This design was run with modified .lib files in place of the original ASAP7 PDK's. Gate delays, capacitances and power were changed (see the excerpt below), so these are not the results of the original ASAP7. The PDK's .lef, .gds and wire RC files are unchanged.

===== config.mk =====
export PLATFORM = asap7
export DESIGN_NAME = alu_operand_loader_flat
export DESIGN_NICKNAME = d
export VERILOG_FILES = /design/src/rtl/alu_operand_loader_if.sv /design/src/rtl/alu_operand_loader.sv /design/src/flat_wrapper.sv
export SDC_FILE = /design/constraint.sdc
export NUM_CORES = 1
export LEC_CHECK = 0
export BUFFER_PORTS_ARGS = -buffer_cell BUFx3_ASAP7_75t_R
export CAP_MARGIN = 5
export CELL_PAD_IN_SITES_DETAIL_PLACEMENT = 1
export CELL_PAD_IN_SITES_GLOBAL_PLACEMENT = 2
export CORE_MARGIN = 1
export CORE_UTILIZATION = 36
export CORNER = WC
export CTS_BUF_LIST = BUFx8_ASAP7_75t_R
export DETAILED_ROUTE_END_ITERATION = 8
export MAX_ROUTING_LAYER = M5
export PLACE_DENSITY_LB_ADDON = 0.1
export SLEW_MARGIN = 20
export SYNTH_ARGS = -nofsm -noshare
export SYNTH_HDL_FRONTEND = slang
export SYNTH_SLANG_ARGS = --single-unit
export TNS_END_PERCENT = 100
export WC_NLDM_LIB_FILES = /design/modified/asap7sc7p5t_AO_RVT_SS_nldm_211120.lib /design/modified/asap7sc7p5t_INVBUF_RVT_SS_nldm_220122.lib /design/modified/asap7sc7p5t_OA_RVT_SS_nldm_211120.lib /design/modified/asap7sc7p5t_SIMPLE_RVT_SS_nldm_211120.lib /design/modified/asap7sc7p5t_SEQ_RVT_SS_nldm_220123.lib

===== constraint.sdc =====
# times in ps, capacitances in fF
create_clock -name clk -period 395 [get_ports clk]
set_input_delay 39.5 -clock clk [delete_from_list [all_inputs] [get_ports clk]]
set_output_delay 39.5 -clock clk [all_outputs]
set_load 5 [all_outputs]

===== src/rtl/alu_operand_loader_if.sv =====
// Bus between the ALU demo board front panel (button, switch bank) and the operand loader.
// The loader drives the operand/opcode/strobe/state side, the board drives button and switches.
interface alu_operand_loader_if #(
    parameter int unsigned DW = 32
);
    logic          btn;
    logic [DW-1:0] sw;
    logic [DW-1:0] a_out;
    logic [DW-1:0] b_out;
    logic [3:0]    op_out;
    logic          exec_pulse;
    logic [1:0]    state_out;

    modport master (
        output btn,
        output sw,
        input  a_out,
        input  b_out,
        input  op_out,
        input  exec_pulse,
        input  state_out
    );

    modport slave (
        input  btn,
        input  sw,
        output a_out,
        output b_out,
        output op_out,
        output exec_pulse,
        output state_out
    );
endinterface


===== src/rtl/alu_operand_loader.sv =====
// ALU demo board input front end: synchronise, debounce and edge-detect one push button,
// then step operand A, operand B and opcode captures from the switch bank, then show.
module alu_operand_loader #(
    parameter int unsigned DW              = 32,
    parameter int unsigned DEBOUNCE_CYCLES = 500000
) (
    input  logic               clk,
    input  logic               rst_n,
    alu_operand_loader_if.slave bus
);
    localparam int unsigned CW = $clog2(DEBOUNCE_CYCLES) + 1;

    localparam logic [1:0] LOAD_A  = 2'd0;
    localparam logic [1:0] LOAD_B  = 2'd1;
    localparam logic [1:0] LOAD_OP = 2'd2;
    localparam logic [1:0] SHOW    = 2'd3;

    logic          sync1;
    logic          sync2;
    logic          db;
    logic          db_d;
    logic          press;
    logic [CW-1:0] cnt;

    logic [1:0]    state_q;
    logic [1:0]    state_d;
    logic [DW-1:0] a_q;
    logic [DW-1:0] a_d;
    logic [DW-1:0] b_q;
    logic [DW-1:0] b_d;
    logic [3:0]    op_q;
    logic [3:0]    op_d;
    logic          exec_q;
    logic          exec_d;

    // Two-flop synchroniser, debounce counter and rising-edge detector.
    always_ff @(posedge clk) begin
        if (!rst_n) begin
            sync1 <= 1'b0;
            sync2 <= 1'b0;
            db    <= 1'b0;
            db_d  <= 1'b0;
            press <= 1'b0;
            cnt   <= '0;
        end else begin
            sync1 <= bus.btn;
            sync2 <= sync1;
            db_d  <= db;
            press <= db & ~db_d;
            if (sync2 == db) begin
                cnt <= '0;
            end else if (cnt == CW'(DEBOUNCE_CYCLES - 1)) begin
                db  <= sync2;
                cnt <= '0;
            end else begin
                cnt <= cnt + CW'(1);
            end
        end
    end

    // FSM and capture registers.
    always_ff @(posedge clk) begin
        if (!rst_n) begin
            state_q <= LOAD_A;
            a_q     <= '0;
            b_q     <= '0;
            op_q    <= '0;
            exec_q  <= 1'b0;
        end else begin
            state_q <= state_d;
            a_q     <= a_d;
            b_q     <= b_d;
            op_q    <= op_d;
            exec_q  <= exec_d;
        end
    end

    // Next state and next captures; everything holds unless a debounced press arrives.
    always_comb begin
        state_d = state_q;
        a_d     = a_q;
        b_d     = b_q;
        op_d    = op_q;
        exec_d  = 1'b0;
        if (press) begin
            case (state_q)
                LOAD_A: begin
                    a_d     = bus.sw;
                    state_d = LOAD_B;
                end
                LOAD_B: begin
                    b_d     = bus.sw;
                    state_d = LOAD_OP;
                end
                LOAD_OP: begin
                    op_d    = bus.sw[3:0];
                    exec_d  = 1'b1;
                    state_d = SHOW;
                end
                SHOW: begin
                    state_d = LOAD_A;
                end
            endcase
        end
    end

    assign bus.a_out      = a_q;
    assign bus.b_out      = b_q;
    assign bus.op_out     = op_q;
    assign bus.exec_pulse = exec_q;
    assign bus.state_out  = state_q;
endmodule


===== src/flat_wrapper.sv =====
// flat-port wrapper written by rule: the top's interface ports become plain ports
module alu_operand_loader_flat 
#(
    parameter int unsigned DW              = 32,
    parameter int unsigned DEBOUNCE_CYCLES = 500000
)
  (clk, rst_n, bus_btn, bus_sw, bus_a_out, bus_b_out, bus_op_out, bus_exec_pulse, bus_state_out);
  alu_operand_loader_if #(.DW(DW)) bus_i ();
  input  logic clk;
  input  logic rst_n;
  input wire logic [$bits(bus_i.btn)-1:0] bus_btn;
  input wire logic [$bits(bus_i.sw)-1:0] bus_sw;
  output wire logic [$bits(bus_i.a_out)-1:0] bus_a_out;
  output wire logic [$bits(bus_i.b_out)-1:0] bus_b_out;
  output wire logic [$bits(bus_i.op_out)-1:0] bus_op_out;
  output wire logic [$bits(bus_i.exec_pulse)-1:0] bus_exec_pulse;
  output wire logic [$bits(bus_i.state_out)-1:0] bus_state_out;
  assign bus_i.btn = bus_btn;
  assign bus_i.sw = bus_sw;
  assign bus_a_out = bus_i.a_out;
  assign bus_b_out = bus_i.b_out;
  assign bus_op_out = bus_i.op_out;
  assign bus_exec_pulse = bus_i.exec_pulse;
  assign bus_state_out = bus_i.state_out;
  alu_operand_loader #(.DW(DW), .DEBOUNCE_CYCLES(DEBOUNCE_CYCLES)) u_core (.clk(clk), .rst_n(rst_n), .bus(bus_i));
endmodule

===== asap7_excerpts/config.mk =====
# Excerpt of asap7/config.mk
# The design's config.mk overrides what is set with ?=.
export DONT_USE_CELLS          = *x1p*_ASAP7* *xp*_ASAP7*
export DONT_USE_CELLS          += SDF* ICG*
export IO_PLACER_H             ?= M4
export IO_PLACER_V             ?= M5
export PLACE_DENSITY ?= 0.60
export MIN_ROUTING_LAYER       ?= M2
export MIN_CLK_ROUTING_LAYER   ?= M4
export MAX_ROUTING_LAYER       ?= M7

===== asap7_excerpts/tech.lef =====
# Excerpt of asap7/lef/asap7_tech_1x_201209.lef
LAYER M1
  TYPE ROUTING ;
  DIRECTION VERTICAL ;
  PITCH 0.036 ;
  WIDTH 0.018 ;
END M1
LAYER M2
  TYPE ROUTING ;
  DIRECTION HORIZONTAL ;
  WIDTH 0.018 ;
  PITCH 0.045 0.036 ;
END M2
LAYER M3
  TYPE ROUTING ;
  DIRECTION VERTICAL ;
  PITCH 0.036 ;
  WIDTH 0.018 ;
END M3
LAYER M4
  TYPE ROUTING ;
  DIRECTION HORIZONTAL ;
  PITCH 0.048 ;
  WIDTH 0.024 ;
END M4
LAYER M5
  TYPE ROUTING ;
  DIRECTION VERTICAL ;
  PITCH 0.048 ;
  WIDTH 0.024 ;
END M5
LAYER M6
  TYPE ROUTING ;
  DIRECTION HORIZONTAL ;
  PITCH 0.064 ;
  WIDTH 0.032 ;
END M6
LAYER M7
  TYPE ROUTING ;
  DIRECTION VERTICAL ;
  PITCH 0.064 ;
  WIDTH 0.032 ;
  TYPE ROUTING ;
  DIRECTION VERTICAL ;
END M7
# Excerpt of asap7/lef/asap7sc7p5t_28_R_1x_220121a.lef
SITE asap7sc7p5t
  CLASS CORE ;
  SIZE 0.054 BY 0.270 ;
END asap7sc7p5t

===== asap7_excerpts/setRC.tcl =====
# Excerpt of asap7/setRC.tcl
# kohm/um and fF/um, for estimates until the routed wires are extracted.
set_layer_rc -layer M2 -resistance 4.62311E-02 -capacitance 1.84542E-01
set_layer_rc -layer M3 -resistance 3.63251E-02 -capacitance 1.53955E-01
set_layer_rc -layer M4 -resistance 2.03083E-02 -capacitance 1.89434E-01
set_layer_rc -layer M5 -resistance 1.93005E-02 -capacitance 1.71593E-01
set_layer_rc -layer M6 -resistance 1.18619E-02 -capacitance 1.76146E-01
set_layer_rc -layer M7 -resistance 1.25311E-02 -capacitance 1.47030E-01
set_wire_rc -signal -resistance 3.23151E-02 -capacitance 1.73323E-01
set_wire_rc -clock -resistance 5.13971E-02 -capacitance 1.44549E-01

===== asap7_excerpts/modified/cells.lib =====
/* modified .lib: these are not the original PDK's values */
/* Excerpt of the modified library that the flow read. It holds, for a selection of cell families,
   the type with the most total area after synthesis of the first run. Some cells of the worst setup
   path after synthesis of the first run are included. Some of that path's arcs have their delay
   table, with only the index points near the path's slews and loads. The other tables are samples,
   cut to their first index points. All files have the units and conditions of the first. Other
   cells, attributes and tables are omitted. */
/* /design/modified/asap7sc7p5t_AO_RVT_SS_nldm_211120.lib (modified) */
library (asap7sc7p5t_AO_RVT_SS_nldm_211120) {
  delay_model : table_lookup;
  capacitive_load_unit (1,ff);
  leakage_power_unit : "1pW";
  time_unit : "1ps";
  voltage_unit : "1V";
  nom_voltage : 0.63;
  lu_table_template (delay_template_7x7_x1) {
    variable_1 : input_net_transition;
    variable_2 : total_output_net_capacitance;
  }
  cell (AO21x1_ASAP7_75t_R) {
    area : 0.08748;
    leakage_power () {
      value : 1244.54;
    }
    pin (Y) {
      direction : output;
      function : "(A1 * A2) + (B)";
      timing () {
        related_pin : "A1";
        timing_sense : positive_unate;
        timing_type : combinational;
        cell_rise (delay_template_7x7_x1) {
          index_1 ("5, 10, 20");
          index_2 ("0.72, 1.44, 2.88");
          values ( \
            "16.926, 20.5277, 27.1635", \
            "17.7921, 21.396, 28.0308", \
            "19.4674, 23.0477, 29.6848" \
          );
        }
      }
    }
    pin (A1) {
      direction : input;
      capacitance : 0.596827;
      rise_capacitance : 0.596827;
      fall_capacitance : 0.58819;
    }
    pin (A2) {
      direction : input;
      capacitance : 0.612772;
      rise_capacitance : 0.612496;
      fall_capacitance : 0.612772;
    }
    pin (B) {
      direction : input;
      capacitance : 0.613804;
      rise_capacitance : 0.609396;
      fall_capacitance : 0.613804;
    }
  }
}
/* /design/modified/asap7sc7p5t_INVBUF_RVT_SS_nldm_220122.lib (modified) */
library (asap7sc7p5t_INVBUF_RVT_SS_nldm_211120) {
  lu_table_template (delay_template_7x7_x1) {
    variable_1 : input_net_transition;
    variable_2 : total_output_net_capacitance;
  }
  cell (BUFx2_ASAP7_75t_R) {
    area : 0.0729;
    leakage_power () {
      value : 1433.28;
    }
    pin (Y) {
      direction : output;
      function : "A";
    }
    pin (A) {
      direction : input;
      capacitance : 0.643255;
      rise_capacitance : 0.643255;
      fall_capacitance : 0.643096;
    }
  }
  cell (BUFx3_ASAP7_75t_R) {
    area : 0.08748;
    pin (Y) {
      direction : output;
      function : "A";
      timing () {
        related_pin : "A";
        timing_sense : positive_unate;
        timing_type : combinational;
        cell_fall (delay_template_7x7_x1) {
          index_1 ("20, 40");
          index_2 ("2.88, 5.76, 11.52");
          values ( \
            "27.4506, 32.0869, 40.2875", \
            "33.1307, 37.7845, 45.9817" \
          );
        }
      }
    }
    pin (A) {
      direction : input;
      capacitance : 0.746388;
      rise_capacitance : 0.746323;
      fall_capacitance : 0.746388;
    }
  }
  cell (INVx1_ASAP7_75t_R) {
    area : 0.04374;
    leakage_power () {
      value : 657.657;
    }
    pin (Y) {
      direction : output;
      function : "!A";
      timing () {
        related_pin : "A";
        timing_sense : negative_unate;
        timing_type : combinational;
        cell_rise (delay_template_7x7_x1) {
          index_1 ("5, 10, 20");
          index_2 ("0.72, 1.44");
          values ( \
            "5.16674, 7.60412", \
            "6.08686, 8.54105", \
            "7.9092, 10.415" \
          );
        }
      }
    }
    pin (A) {
      direction : input;
      capacitance : 0.630855;
      rise_capacitance : 0.630855;
      fall_capacitance : 0.630142;
    }
  }
}
/* /design/modified/asap7sc7p5t_OA_RVT_SS_nldm_211120.lib (modified) */
library (asap7sc7p5t_OA_RVT_SS_nldm_211120) {
  lu_table_template (delay_template_7x7_x1) {
    variable_1 : input_net_transition;
    variable_2 : total_output_net_capacitance;
  }
  power_lut_template (power_template_7x7_x1) {
    variable_1 : input_transition_time;
    variable_2 : total_output_net_capacitance;
  }
  cell (OA211x2_ASAP7_75t_R) {
    area : 0.11664;
    leakage_power () {
      value : 1167.25;
    }
    pin (Y) {
      direction : output;
      function : "(A1 * B * C) + (A2 * B * C)";
      timing () {
        related_pin : "A1";
        timing_sense : positive_unate;
        timing_type : combinational;
        cell_rise (delay_template_7x7_x1) {
          index_1 ("5, 10, 20");
          index_2 ("1.44, 2.88");
          values ( \
            "23.457, 27.5022", \
            "24.3173, 28.3525", \
            "26.1533, 30.2003" \
          );
        }
      }
      internal_power () {
        related_pin : "C";
        when : "(!A1 * A2 * B)";
        rise_power (power_template_7x7_x1) {
          index_1 ("5, 10");
          index_2 ("1.44, 2.88");
          values ( \
            "0.131226, 0.134665", \
            "0.130609, 0.134058" \
          );
        }
      }
    }
    pin (A1) {
      direction : input;
      capacitance : 0.651626;
      rise_capacitance : 0.648078;
      fall_capacitance : 0.651626;
    }
    pin (A2) {
      direction : input;
      capacitance : 0.69322;
      rise_capacitance : 0.69322;
      fall_capacitance : 0.692572;
    }
    pin (B) {
      direction : input;
      capacitance : 0.525516;
      rise_capacitance : 0.525516;
      fall_capacitance : 0.518306;
    }
    pin (C) {
      direction : input;
      capacitance : 0.540225;
      rise_capacitance : 0.540225;
      fall_capacitance : 0.530307;
    }
  }
}
/* /design/modified/asap7sc7p5t_SIMPLE_RVT_SS_nldm_211120.lib (modified) */
library (asap7sc7p5t_SIMPLE_RVT_SS_nldm_211120) {
  lu_table_template (delay_template_7x7_x1) {
    variable_1 : input_net_transition;
    variable_2 : total_output_net_capacitance;
  }
  power_lut_template (power_template_7x7_x1) {
    variable_1 : input_transition_time;
    variable_2 : total_output_net_capacitance;
  }
  cell (AND2x4_ASAP7_75t_R) {
    area : 0.1458;
    leakage_power () {
      value : 2393.97;
    }
    pin (Y) {
      direction : output;
      function : "(A * B)";
    }
    pin (A) {
      direction : input;
      capacitance : 1.27677;
      rise_capacitance : 1.27677;
      fall_capacitance : 1.25058;
    }
    pin (B) {
      direction : input;
      capacitance : 1.22593;
      rise_capacitance : 1.22521;
      fall_capacitance : 1.22593;
    }
  }
  cell (AND3x2_ASAP7_75t_R) {
    area : 0.10206;
    pin (Y) {
      direction : output;
      function : "(A * B * C)";
      timing () {
        related_pin : "C";
        timing_sense : positive_unate;
        timing_type : combinational;
        cell_rise (delay_template_7x7_x1) {
          index_1 ("20, 40, 80");
          index_2 ("1.44, 2.88");
          values ( \
            "25.518, 29.306", \
            "27.7314, 31.4342", \
            "31.6226, 35.4562" \
          );
        }
      }
    }
    pin (A) {
      direction : input;
      capacitance : 0.734411;
      rise_capacitance : 0.734181;
      fall_capacitance : 0.734411;
    }
    pin (B) {
      direction : input;
      capacitance : 0.682706;
      rise_capacitance : 0.682706;
      fall_capacitance : 0.66995;
    }
    pin (C) {
      direction : input;
      capacitance : 0.726577;
      rise_capacitance : 0.726577;
      fall_capacitance : 0.712391;
    }
  }
  cell (NAND2x1_ASAP7_75t_R) {
    area : 0.08748;
    leakage_power () {
      value : 856.716;
    }
    pin (Y) {
      direction : output;
      function : "(!A) + (!B)";
      timing () {
        related_pin : "B";
        timing_sense : negative_unate;
        timing_type : combinational;
        cell_rise (delay_template_7x7_x1) {
          index_1 ("20, 40");
          index_2 ("0.72, 1.44");
          values ( \
            "16.1442, 20.5341", \
            "21.2571, 27.0367" \
          );
        }
      }
      internal_power () {
        related_pin : "B";
        rise_power (power_template_7x7_x1) {
          index_1 ("5, 10");
          index_2 ("0.72, 1.44, 2.88");
          values ( \
            "0.133157, 0.137322, 0.140352", \
            "0.127688, 0.132904, 0.136516" \
          );
        }
      }
    }
    pin (A) {
      direction : input;
      capacitance : 1.35035;
      rise_capacitance : 1.35035;
      fall_capacitance : 1.30293;
    }
    pin (B) {
      direction : input;
      capacitance : 1.34969;
      rise_capacitance : 1.34955;
      fall_capacitance : 1.34969;
    }
  }
  cell (NOR2x1_ASAP7_75t_R) {
    area : 0.08748;
    leakage_power () {
      value : 1406.63;
    }
    pin (Y) {
      direction : output;
      function : "(!A * !B)";
      timing () {
        related_pin : "A";
        timing_sense : negative_unate;
        timing_type : combinational;
        cell_rise (delay_template_7x7_x1) {
          index_1 ("5, 10");
          index_2 ("0.72, 1.44");
          values ( \
            "7.66959, 10.2271", \
            "8.56724, 11.1438" \
          );
        }
      }
    }
    pin (A) {
      direction : input;
      capacitance : 1.14705;
      rise_capacitance : 1.11397;
      fall_capacitance : 1.14705;
    }
    pin (B) {
      direction : input;
      capacitance : 1.1659;
      rise_capacitance : 1.1659;
      fall_capacitance : 1.1638;
    }
  }
  cell (OR3x1_ASAP7_75t_R) {
    area : 0.08748;
    leakage_power () {
      value : 1009.46;
    }
    pin (Y) {
      direction : output;
      function : "(A) + (B) + (C)";
      timing () {
        related_pin : "B";
        timing_sense : positive_unate;
        timing_type : combinational;
        cell_fall (delay_template_7x7_x1) {
          index_1 ("20, 40");
          index_2 ("0.72, 1.44, 2.88");
          values ( \
            "38.7765, 43.4685, 51.1426", \
            "42.476, 47.1804, 54.8219" \
          );
        }
      }
    }
    pin (A) {
      direction : input;
      capacitance : 0.82926;
      rise_capacitance : 0.82926;
      fall_capacitance : 0.828143;
    }
    pin (B) {
      direction : input;
      capacitance : 0.771464;
      rise_capacitance : 0.761507;
      fall_capacitance : 0.771464;
    }
    pin (C) {
      direction : input;
      capacitance : 0.77225;
      rise_capacitance : 0.75876;
      fall_capacitance : 0.77225;
    }
  }
  cell (XOR2x2_ASAP7_75t_R) {
    area : 0.16038;
    leakage_power () {
      value : 2797.8;
    }
    pin (Y) {
      direction : output;
      function : "(A * !B) + (!A * B)";
      timing () {
        related_pin : "A";
        timing_sense : positive_unate;
        timing_type : combinational;
        when : "!B";
        cell_rise (delay_template_7x7_x1) {
          index_1 ("5, 10, 20");
          index_2 ("1.44, 2.88");
          values ( \
            "18.1421, 21.4954", \
            "18.9421, 22.2882", \
            "20.3201, 23.6661" \
          );
        }
      }
    }
    pin (A) {
      direction : input;
      capacitance : 1.01671;
      rise_capacitance : 0.940208;
      fall_capacitance : 1.01671;
    }
    pin (B) {
      direction : input;
      capacitance : 1.08139;
      rise_capacitance : 1.08139;
      fall_capacitance : 1.07178;
    }
  }
}
/* /design/modified/asap7sc7p5t_SEQ_RVT_SS_nldm_220123.lib (modified) */
library (asap7sc7p5t_SEQ_RVT_SS_nldm_220123) {
  lu_table_template (delay_template_7x7) {
    variable_1 : input_net_transition;
    variable_2 : total_output_net_capacitance;
  }
  power_lut_template (passive_power_template_7x1) {
    variable_1 : input_transition_time;
  }
  cell (DFFHQNx1_ASAP7_75t_R) {
    area : 0.2916;
    leakage_power () {
      value : 2644.52;
    }
    pin (QN) {
      direction : output;
      function : "IQN";
      timing () {
        related_pin : "CLK";
        timing_sense : non_unate;
        timing_type : rising_edge;
        cell_fall (delay_template_7x7) {
          index_1 ("5, 10, 20");
          index_2 ("1.44, 2.88, 5.76");
          values ( \
            "49.441, 57.8108, 69.9962", \
            "50.5985, 58.9767, 71.1654", \
            "52.9145, 61.2867, 73.4803" \
          );
        }
      }
    }
    pin (CLK) {
      direction : input;
      capacitance : 0.482369;
      rise_capacitance : 0.482292;
      fall_capacitance : 0.482369;
      internal_power () {
        when : "(!D * !QN)";
        fall_power (passive_power_template_7x1) {
          index_1 ("5, 10");
          values ( \
            "0.47838, 0.476151" \
          );
        }
      }
    }
    pin (D) {
      direction : input;
      capacitance : 0.566704;
      rise_capacitance : 0.566704;
      fall_capacitance : 0.56015;
    }
    ff (IQN,IQNN) {
      clocked_on : "CLK";
      next_state : "!D";
    }
  }
}

# results with the modified .lib
; ---- The excerpt's cells in the synthesized netlist of the first run
[synth_cell_usage]
columns = lib_cell, n, area_um2
row1 = DFFHQNx1, 96, 27.994
row2 = OA211x2, 73, 8.515
row3 = NAND2x1, 46, 4.024
row4 = INVx1, 79, 3.455
row5 = AO21x1, 32, 2.799
row6 = BUFx2, 21, 1.531
row7 = OR3x1, 11, 0.962
row8 = AND2x4, 5, 0.729
row9 = XOR2x2, 4, 0.642
row10 = NOR2x1, 5, 0.437
row11 = AND3x2, 4, 0.408
row12 = BUFx3, 4, 0.350
row13 = types not in the excerpt (16), 46, 5.336
row14 = total, 426, 57.183

; ---- Worst setup path after synthesis of the first run, arc by arc
; Ideal clock, no wire load.
[synth_path_start]
path_kind = reg-to-reg
launch_clk_at_ps = 0.0
[synth_path_arcs]
columns = lib_cell, arc, edge_in_out, in_slew_ps, fanout, load_cap_fF, cell_delay_ps
row1 = DFFHQNx1, CLK -> QN, rise -> fall, 0.0, 5, 5.29, 66.8
row2 = OR5x1, A -> Y, fall -> fall, 49.5, 3, 2.40, 69.6
row3 = BUFx3, A -> Y, fall -> fall, 37.5, 10, 10.28, 43.5
row4 = OR3x1, B -> Y, fall -> fall, 33.6, 2, 2.02, 49.1
row5 = NAND2x1, B -> Y, fall -> rise, 27.1, 1, 0.73, 18.0
row6 = AND3x2, C -> Y, rise -> rise, 26.2, 1, 0.57, 23.9
[synth_path_end]
arrival_ps = 270.9
required_ps = 377.6
setup_slack_ps = 106.6

# results with the modified .lib
==> results.txt, run 1 <==
outcome: finished, final reports clean
Critical Path Start Type: flip-flop
crit path max fanout: 64
Yosys top cell area share: 0.490
max-cap viol count: 0
area leader, netlist: DFFHQNx1
sequential element share of the synthesized area: 0.490
Initial Util: 0.368
pin count of the biggest net entering global routing: 65
Via density: 6.34
fin area: 69.6 um^2
number of synthesized register bits: 96
DRC Markers: 0
CP Data Arrival Time: 371 ps
Post-Place Cells: 603
# diodes: 0
DP HPWL: 862 um
Mapped Cells: 426
Yosys cell types: 28
wl on M2: 545 um
RSZ-0062 raised after global routing: no
Worst EP required: 447 ps
M3 WL: 528 um
WL M4: 68 um
first-pass GRT wire length: 1920 um
power per cell area: 6130 nW/um^2
Tightest Pin Transition: 189 ps
CTS tree: built
Relative slew margins: 0.409
share of layout cells above drive strength 1: 0.438
clock sinks: 96
GRT Util Overall: 0.0916
drt pass-1 iters: 4
H-tree Lvls: 3
synth warn: 1
Post-synth top flop: DFFHQNx1
boundary pin count: 106
GRT Residual Overflow: 0
min Tclk post-route: 320 ps
Mean Syn Cell Area: 0.134 um^2
Die Span Y: 14.6 um
Fmax achieved: 3130 MHz
# rows: 46
leak pwr: 0.825 uW
final-stage net count: 558
Final Hold Vio Count: 0
die width: 14.6 um
average wire per standard cell: 1.95 um
setup_tns: 0 ps
commonest non-fill, non-tap cell in the layout: BUFx3
Post-DP Area: 67.4 um^2
TritonCTS buffer count: 9
Synth area leaders: DFFHQNx1 (49%), OA211x2 (15%), NAND2x1 (7.0%)
core area: 156 um^2
kind of critical path: reg -> reg
Post-Route Skew: 4.00 ps
ys async rst share: 0
clock buffer depth: 2
Worst-Skew Late Latency: 65 ps
most frequent cells in the layout: BUFx3 (107), DFFHQNx1 (96), INVx1 (80)
via count: 3925
gpl congestion: 0.573
mapped cell area: 57.2 um^2
IO buf count: 105
Hold Crit Class: in -> reg
CP endpoint kind: flip-flop
Max VDD drop: 1.98 mV
Final Max Slew Viols: 0
drt first-iter violations: 77
Routed WL: 1210 um
crit share post-route: 0.809
clk slew on worst S/H paths: 22 ps
Die ar.: 213 um^2
final setup vio count: 0
vias in the first global route: 3932
CTS root buffer: BUFx8
Mapped Nets: 461
Area Overhead vs Synth: 21.7%
post-CTS sizing: 0
final non-filler cell total: 619
antenna viol nets, final: 0
-- kinds of logic after synthesis --
family	Yosys count	synth area share
simple gates	98	0.162
buf+inv	108	0.104
flops	96	0.490
xor+xnor	6	0.0168
compound gates	118	0.228
-- report_power, final --
group	switching (uW)	total, uW	leakage (uW)	internal (uW)
clock network	79.3	171	0.0306	91.8
logic	6.69	14.3	0.592	7.05
registers	0.315	241	0.202	241
total	86.3	427	0.825	340
-- state kept, by name (all words and copies together) (netlist names) --
| signal | cells |
|---|---|
| u_core.bus.a_out | 32 |
| u_core.sync1 | 1 |
| u_core.bus.exec_pulse | 1 |
| u_core.sync2 | 1 |
| u_core.cnt | 20 |
| u_core.db | 1 |
| u_core.db_d | 1 |
| u_core.bus.state_out | 2 |
| u_core.bus.b_out | 32 |
| u_core.bus.op_out | 4 |
| u_core.press | 1 |
-- stage by stage --
| step | setup slack, ps | hold WS (ps) | power, uW | utilization |
|---|---|---|---|---|
| finish | 75.4 | 8.17 | 427 | 0.447 |
| floorplan | 107 | 42.7 | 255 | - |
| detailed placement | 79.6 | 47.3 | 264 | 0.433 |
| CTS | 77.1 | 5.78 | 431 | 0.447 |
| global placement | 83.7 | 46.3 | 264 | 0.433 |
| global route | 60.2 | 4.33 | 438 | 0.447 |
-- worst max-delay path, stage by stage, from the launching register on --
cell      delay (ps)
DFFHQNx1          90
INVx1             19
OR3x1             44
BUFx6f            58
NAND2x1           37
OA211x2           28
-- synthesized netlist by cell type (2+ instances only) --
master / number
DFFHQNx1: 96
INVx1: 79
OA211x2: 73
NAND2x1: 46
AO21x1: 32
BUFx2: 21
OR3x1: 11
AND3x1: 8
OAI21x1: 8
AND2x4: 5
NOR2x1: 5
OR2x2: 5
OR4x1: 5
AND2x2: 4
AND3x2: 4
BUFx3: 4
XOR2x2: 4
BUFx4f: 3
AOI21x1: 2
NOR3x1: 2
XNOR2x2: 2
-- final timing paths --
kind	endpoint	start	slack, ps	cells past startpoint
hold reg to reg	u_core.sync2$_SDFF_PN0_	u_core.sync1$_SDFF_PN0_	47	1
hold / removal	u_core.bus.b_out[5]$_SDFFE_PN0P_	bus_sw[5]	8	2
setup / recovery	u_core.bus.a_out[0]$_SDFFE_PN0P_	u_core.bus.state_out[1]$_SDFFE_PN0P_	75	5
setup reg to reg	u_core.bus.a_out[0]$_SDFFE_PN0P_	u_core.bus.state_out[1]$_SDFFE_PN0P_	75	5
-- cell type report --
class,count,area (um^2)
tap,92,2.68
timing repair buffer,115,10.1
fill,968,86.0
clock inverter,4,0.248
sequential,96,28.0
multi-input combinational,222,23.2
inverter,79,3.46
clock buffer,11,1.92
-- metal layers --
metal / up-vias / part of all wire / global-route usage
M4: 72 / 0.056 / 0.0179
M1: 1602 / - / -
M7: - / 0 / -
M3: 173 / 0.44 / 0.130
M2: 2078 / 0.45 / 0.166
M6: 0 / 0 / -
M5: 0 / 0.054 / 0.0306
-- repair_timing --
action                    4_1_cts  5_1_grt
hold buffers                    1        0
hold endpoints to repair        1        0
setup buffers                   0        0
Power figures use the tool's default switching activity.
==> inputs of run 2 (changes only) <==
--- a/config.mk
+++ b/config.mk
@@ -5,12 +5,13 @@
 export SDC_FILE = /design/constraint.sdc
 export NUM_CORES = 1
 export LEC_CHECK = 0
+export ABC_AREA = 1
 export BUFFER_PORTS_ARGS = -buffer_cell BUFx3_ASAP7_75t_R
 export CAP_MARGIN = 5
 export CELL_PAD_IN_SITES_DETAIL_PLACEMENT = 1
 export CELL_PAD_IN_SITES_GLOBAL_PLACEMENT = 2
 export CORE_MARGIN = 1
-export CORE_UTILIZATION = 36
+export CORE_UTILIZATION = 35
 export CORNER = WC
 export CTS_BUF_LIST = BUFx8_ASAP7_75t_R
 export DETAILED_ROUTE_END_ITERATION = 8
==> constraint.sdc (replaced) <==
# times in ps, capacitances in fF
create_clock -name clk -period 326 [get_ports clk]
set_input_delay 32.6 -clock clk [delete_from_list [all_inputs] [get_ports clk]]
set_output_delay 32.6 -clock clk [all_outputs]
set_load 5 [all_outputs]
# results with the modified .lib
==> run 2 against run 1 <==
Synthesized area up 2.9%. Via count up 4.6%. Non-clock buffer count up 32. Clock skew down 0.14 ps. Sequential cell count unchanged. Critical path type unchanged. Largest cell class unchanged. Highest routed layer unchanged.
==> results.txt, run 2 <==
Filler Cell Count: 1097
# diodes: 0
clock sinks: 96
post-CTS sizing: 0
sequential element share of the synthesized area: 0.476
Worst-Skew Late Latency: 65 ps
Critical Path Start Type: flip-flop
kind of critical path: reg -> reg
clock buffer depth: 2
average wire per standard cell: 1.82 um
IO buf count: 105
slowest CP cell: DFFHQNx1
outcome: finished, final reports clean
DP HPWL: 904 um
RSZ-0062 raised after global routing: no
Initial Util: 0.359
Final Hold Vio Count: 0
min Tclk post-route: 260 ps
crit share post-route: 0.796
CTS root buffer: BUFx8
share of layout cells above drive strength 1: 0.571
core area: 164 um^2
Hold Crit Class: in -> reg
number of synthesized register bits: 96
Mapped Nets: 494
Post-Route Skew: 3.86 ps
die width: 15.0 um
H-tree Lvls: 3
clk slew on worst S/H paths: 22 ps
synth warn: 1
Yosys top cell area share: 0.476
CTS tree: built
GRT Util Overall: 0.0923
crit path max fanout: 23
vias in the first global route: 4134
Post-synth top flop: DFFHQNx1
Fmax achieved: 3850 MHz
CP Data Arrival Time: 312 ps
Die Span Y: 15.0 um
post-layout util: 0.455
setup_tns: 0 ps
post-CTS setup buffer count: 0
Via density: 5.91
Worst EP required: 378 ps
Synth area leaders: DFFHQNx1 (48%), OA21x2 (25%), INVx1 (7.2%)
GRT Residual Overflow: 0
area leader, netlist: DFFHQNx1
Mapped Cells: 459
Final Max Slew Viols: 0
TritonCTS buffer count: 9
drt first-iter violations: 50
most frequent cells in the layout: OA21x2 (142), BUFx3 (107), INVx1 (99)
Area Overhead vs Synth: 26.7%
final-stage net count: 631
Mean Syn Cell Area: 0.128 um^2
first-pass GRT wire length: 2050 um
via count: 4106
DRC Markers: 0
crit-path max cell delay: 64 ps
M3 WL: 592 um
cell with the most instances after synthesis: OA21x2
drt pass-1 iters: 3
Relative slew margins: 0.393
mapped cell area: 58.8 um^2
commonest non-fill, non-tap cell in the layout: OA21x2
power per cell area: 7050 nW/um^2
Yosys cell types: 17
wl on M2: 552 um
leak pwr: 0.875 uW
boundary pin count: 106
commonest cells in the synthesized netlist: OA21x2 (142), INVx1 (97), DFFHQNx1 (96), NOR2x1 (31)
# rows: 47
Reg2Reg Setup Slack: 66 ps
CP endpoint kind: flip-flop
Hold Buf Count CTS: 34
final setup vio count: 0
antenna viol nets, final: 0
WL M4: 54 um
max-cap viol count: 0
Die ar.: 224 um^2
ys async rst share: 0
Routed WL: 1270 um
fin area: 74.5 um^2
cell chain of the critical path: NOR2x1, AND2x2, INVx1, BUFx3, OA21x2
pin count of the biggest net entering global routing: 73
Tightest Pin Transition: 194 ps
Post-DP Area: 69.9 um^2
Max VDD drop: 2.50 mV
gpl congestion: 0.582
[run 2: changes by cell type after synthesis, moves of 6 or more]
cell and change:
AND2x2 +19, AND3x1 +15, AND3x4 +6, AO21x1 -30
INVx1 +18, NAND2x1 -44, NOR2x1 +26, OA211x2 -73
OA21x2 +141, OAI21x1 -8, OR3x1 -11
[run 2: logic make-up (layout without fill, tap and decap cells)]
group / after synthesis / in the layout / share of synthesized area
AND/OR/NAND/NOR: 86 / 86 / 0.141
flip-flops: 96 / 96 / 0.476
XOR/XNOR: 8 / 8 / 0.0218
AO/OA/AOI/OAI: 148 / 148 / 0.257
buffers and inverters: 121 / 263 / 0.104
[run 2: cell type report]
class / instances / area [um^2] / area share
inverters: 100 / 4.45 / 0.0597
clock inverters: 5 / 0.277 / 0.00372
multi-input cells: 242 / 24.7 / 0.332
flip-flops and latches: 96 / 28.0 / 0.376
repair buffers: 147 / 12.4 / 0.167
clock buffers: 11 / 1.92 / 0.0258
well taps: 94 / 2.74 / 0.0368
[run 2: per-stage QoR]
stage	total power, uW	hold slack (ps)	worst slack [ps]	cells
finish	525	9.40	66.4	695
detailed placement	321	43.3	67.6	645
global route	539	6.41	56.4	695
global placement	321	43.8	68.3	645
floorplan	310	36.6	106	459
CTS	531	7.15	68.5	695
[run 2: per-layer routing]
metal	vias up	global-route usage	part of all wire
M1	1711	-	-
M2	2175	0.158	0.44
M3	143	0.138	0.47
M4	77	0.0171	0.043
M5	0	0.0336	0.052
M6	0	-	0
M7	-	-	0
[run 2: worst max-delay path, delay by kind of cell (launching register included)]
family | cells | cell delay (ps)
buf+inv | 2 | 72
simple gates | 2 | 64
compound gates | 1 | 33
flops | 1 | 64
[run 2: path summary, 6_finish.rpt]
path | from | end | cells after the start
max reg2reg | u_core.bus.state_out[0]$_SDFFE_PN0P_ | u_core.bus.b_out[5]$_SDFFE_PN0P_ | 5
min reg2reg | u_core.sync1$_SDFF_PN0_ | u_core.sync2$_SDFF_PN0_ | 1
max | u_core.bus.state_out[0]$_SDFFE_PN0P_ | u_core.bus.b_out[5]$_SDFFE_PN0P_ | 5
min | bus_btn | u_core.sync1$_SDFF_PN0_ | 3
[run 2: power by group]
group / internal, uW / switching, uW / total [uW]
Clock: 111 / 96.1 / 207
Combinational: 13.2 / 11.6 / 25.5
Sequential: 292 / 0.299 / 292
Total: 416 / 108 / 525
==> inputs of run 3 (changes only) <==
--- a/config.mk
+++ b/config.mk
@@ -11,7 +11,7 @@
 export CELL_PAD_IN_SITES_DETAIL_PLACEMENT = 1
 export CELL_PAD_IN_SITES_GLOBAL_PLACEMENT = 2
 export CORE_MARGIN = 1
-export CORE_UTILIZATION = 35
+export CORE_UTILIZATION = 32
 export CORNER = WC
 export CTS_BUF_LIST = BUFx8_ASAP7_75t_R
 export DETAILED_ROUTE_END_ITERATION = 8
==> constraint.sdc (replaced) <==
# times in ps, capacitances in fF
create_clock -name clk -period 217 [get_ports clk]
set_input_delay 21.7 -clock clk [delete_from_list [all_inputs] [get_ports clk]]
set_output_delay 21.7 -clock clk [all_outputs]
set_load 5 [all_outputs]
# results with the modified .lib
==> run 3 against run 2 <==
Final area is 2.9% higher. Wire length is 1.2% higher. Via count is 2.5% higher. Global-route usage is 0.68 points lower. Total power is 50% higher. Worst setup slack worse by 60 ps. Clock power is 49% higher. Sequential share of layout area is 1.0 points lower. Sequential cell count stayed put. Cell count is 3.7% higher. First-iteration DRC count is 50% higher. Combinational power is 55% higher.
==> results.txt, run 3 (synthesis gave the netlist of run 2 again) <==
cell chain of the critical path: NOR2x1, AND2x4, AND3x1, AOI21x1, BUFx6f, AND3x1
crit path max fanout: 7
Hold EP: u_core.bus.b_out[15]$_SDFFE_PN0P_
setup_tns: 0 ps
Worst-Skew Late Latency: 66 ps
CTS root buffer: BUFx8
CP startpoint: u_core.cnt[0]$_SDFF_PP0_
Die ar.: 242 um^2
slowest CP cell: DFFHQNx1
max-cap viol count: 0
gpl congestion: 0.570
Gate power share: 0.050
Final Hold Vio Count: 0
TritonCTS buffer count: 9
Routed WL: 1280 um
outcome: finished, final reports clean
Fmax achieved: 4740 MHz
Hold Path Stages: 3
first-pass GRT wire length: 2060 um
leak pwr: 0.922 uW
die width: 15.6 um
Most Frequent Cell on Critical Path: AND3x1
Power Total: 787 uW
final-stage net count: 653
Pint: 616 uW
final setup vio count: 0
power per cell area: 10300 nW/um^2
drt first-iter violations: 75
CTS tree: built
Post-Route Skew: 4.67 ps
Worst EP required: 270 ps
Die Span Y: 15.6 um
clock buffer depth: 2
crit share post-route: 0.972
# rows: 49
Relative slew margins: 0.508
average wire per standard cell: 1.78 um
vias in the first global route: 4236
Area Overhead vs Synth: 30.3%
Final Max Slew Viols: 0
Critical R2R Launch: u_core.cnt[0]$_SDFF_PP0_
CP Data Arrival Time: 263 ps
commonest non-fill, non-tap cell in the layout: OA21x2
# diodes: 0
Max VDD drop: 3.51 mV
Initial Util: 0.329
DP HPWL: 940 um
clock network power share: 0.392
min Tclk post-route: 211 ps
drt pass-1 iters: 2
H-tree Lvls: 3
FF-to-FF End: u_core.cnt[1]$_SDFF_PP0_
final non-filler cell total: 721
via count: 4208
Tightest Pin Transition: 157 ps
Via density: 5.84
kind of critical path: reg -> reg
antenna viol nets, final: 0
Critical Path Start Type: flip-flop
IO buf count: 105
share of layout cells above drive strength 1: 0.589
core area: 179 um^2
crit-path max cell delay: 59 ps
Post-Place Cells: 667
GRT Residual Overflow: 0
clk slew on worst S/H paths: 25 ps
GRT Util Overall: 0.0855
DRC Markers: 0
most frequent cells in the layout: OA21x2 (142), BUFx3 (108), INVx1 (98)
CP endpoint kind: flip-flop
boundary pin count: 106
NetSw: 170 uW
RSZ-0062 raised after global routing: no
hold_ws: 3.05 ps
Net Sw Frac: 0.216
Reg2Reg Setup Slack: 6 ps
Sequential Power Share: 0.558
R2R depth: 6
Hold Crit Class: in -> reg
clock sinks: 96
hold path startpoint: bus_sw[15]
pin count of the biggest net entering global routing: 73
[run 3: cell type report]
cell class	count	area, um^2
fill	1187	102
sequential	96	28.0
multi-input combinational	242	24.8
timing repair buffer	169	14.4
inverter	100	4.45
tap	98	2.86
clock buffer	10	1.75
clock inverter	6	0.423
[run 3: how the worst max path moves through the flow]
stage	end	slack, ps	cells past startpoint
3_3_place_gp	u_core.cnt[1]$_SDFF_PP0_	6	7
5_1_grt	u_core.cnt[1]$_SDFF_PP0_	0.2	6
6_report	u_core.cnt[1]$_SDFF_PP0_	6	6
2_1_floorplan	u_core.cnt[10]$_SDFF_PP0_	1	6
4_1_cts	u_core.cnt[2]$_SDFF_PP0_	5	7
3_5_place_dp	u_core.cnt[1]$_SDFF_PP0_	3	7
[run 3: power by group through the flow]
stage	Sequential, uW	Clock [uW]	Combinational, uW
final	439	308	39.4
after global routing	439	326	41.2
after CTS	439	315	39.6
after detailed placement	454	0	29.1
after global placement	454	0	29.4
after floorplan	454	0	11.5
[run 3: metrics by stage]
step                      cell area (um^2)   util  worst slack, ps
after detailed placement              71.7  0.402             3.30
after global routing                  76.7  0.429            0.169
after CTS                             76.5  0.428             4.69
final                                 76.7  0.429             6.08
after floorplan                       58.9      -             1.30
after global placement                71.7  0.402             6.47
[run 3: critical path, delay by kind of cell, from the launching register on]
kind,cells,cell delay [ps]
and+or+nand+nor,4,75
DFF,1,59
AOI/OAI and AO/OA,1,29
buffers and inverters,1,33
[run 3: what timing repair did]
item / in CTS / in global routing
setup endpoints to repair: 0 / 7
hold buffers: 35 / 1
resized for setup: 0 / 0
endpoints found under the hold margin: 73 / 1
setup buffers: 0 / 2
[run 3: layer usage]
layer  GRT usage  vias up  routed length, um
M1             -     1755                  -
M2         0.142     2211                536
M3         0.132      160                608
M4        0.0157       82                 59
M5        0.0307        0                 77
M6             -        0                  0
M7             -        -                  0
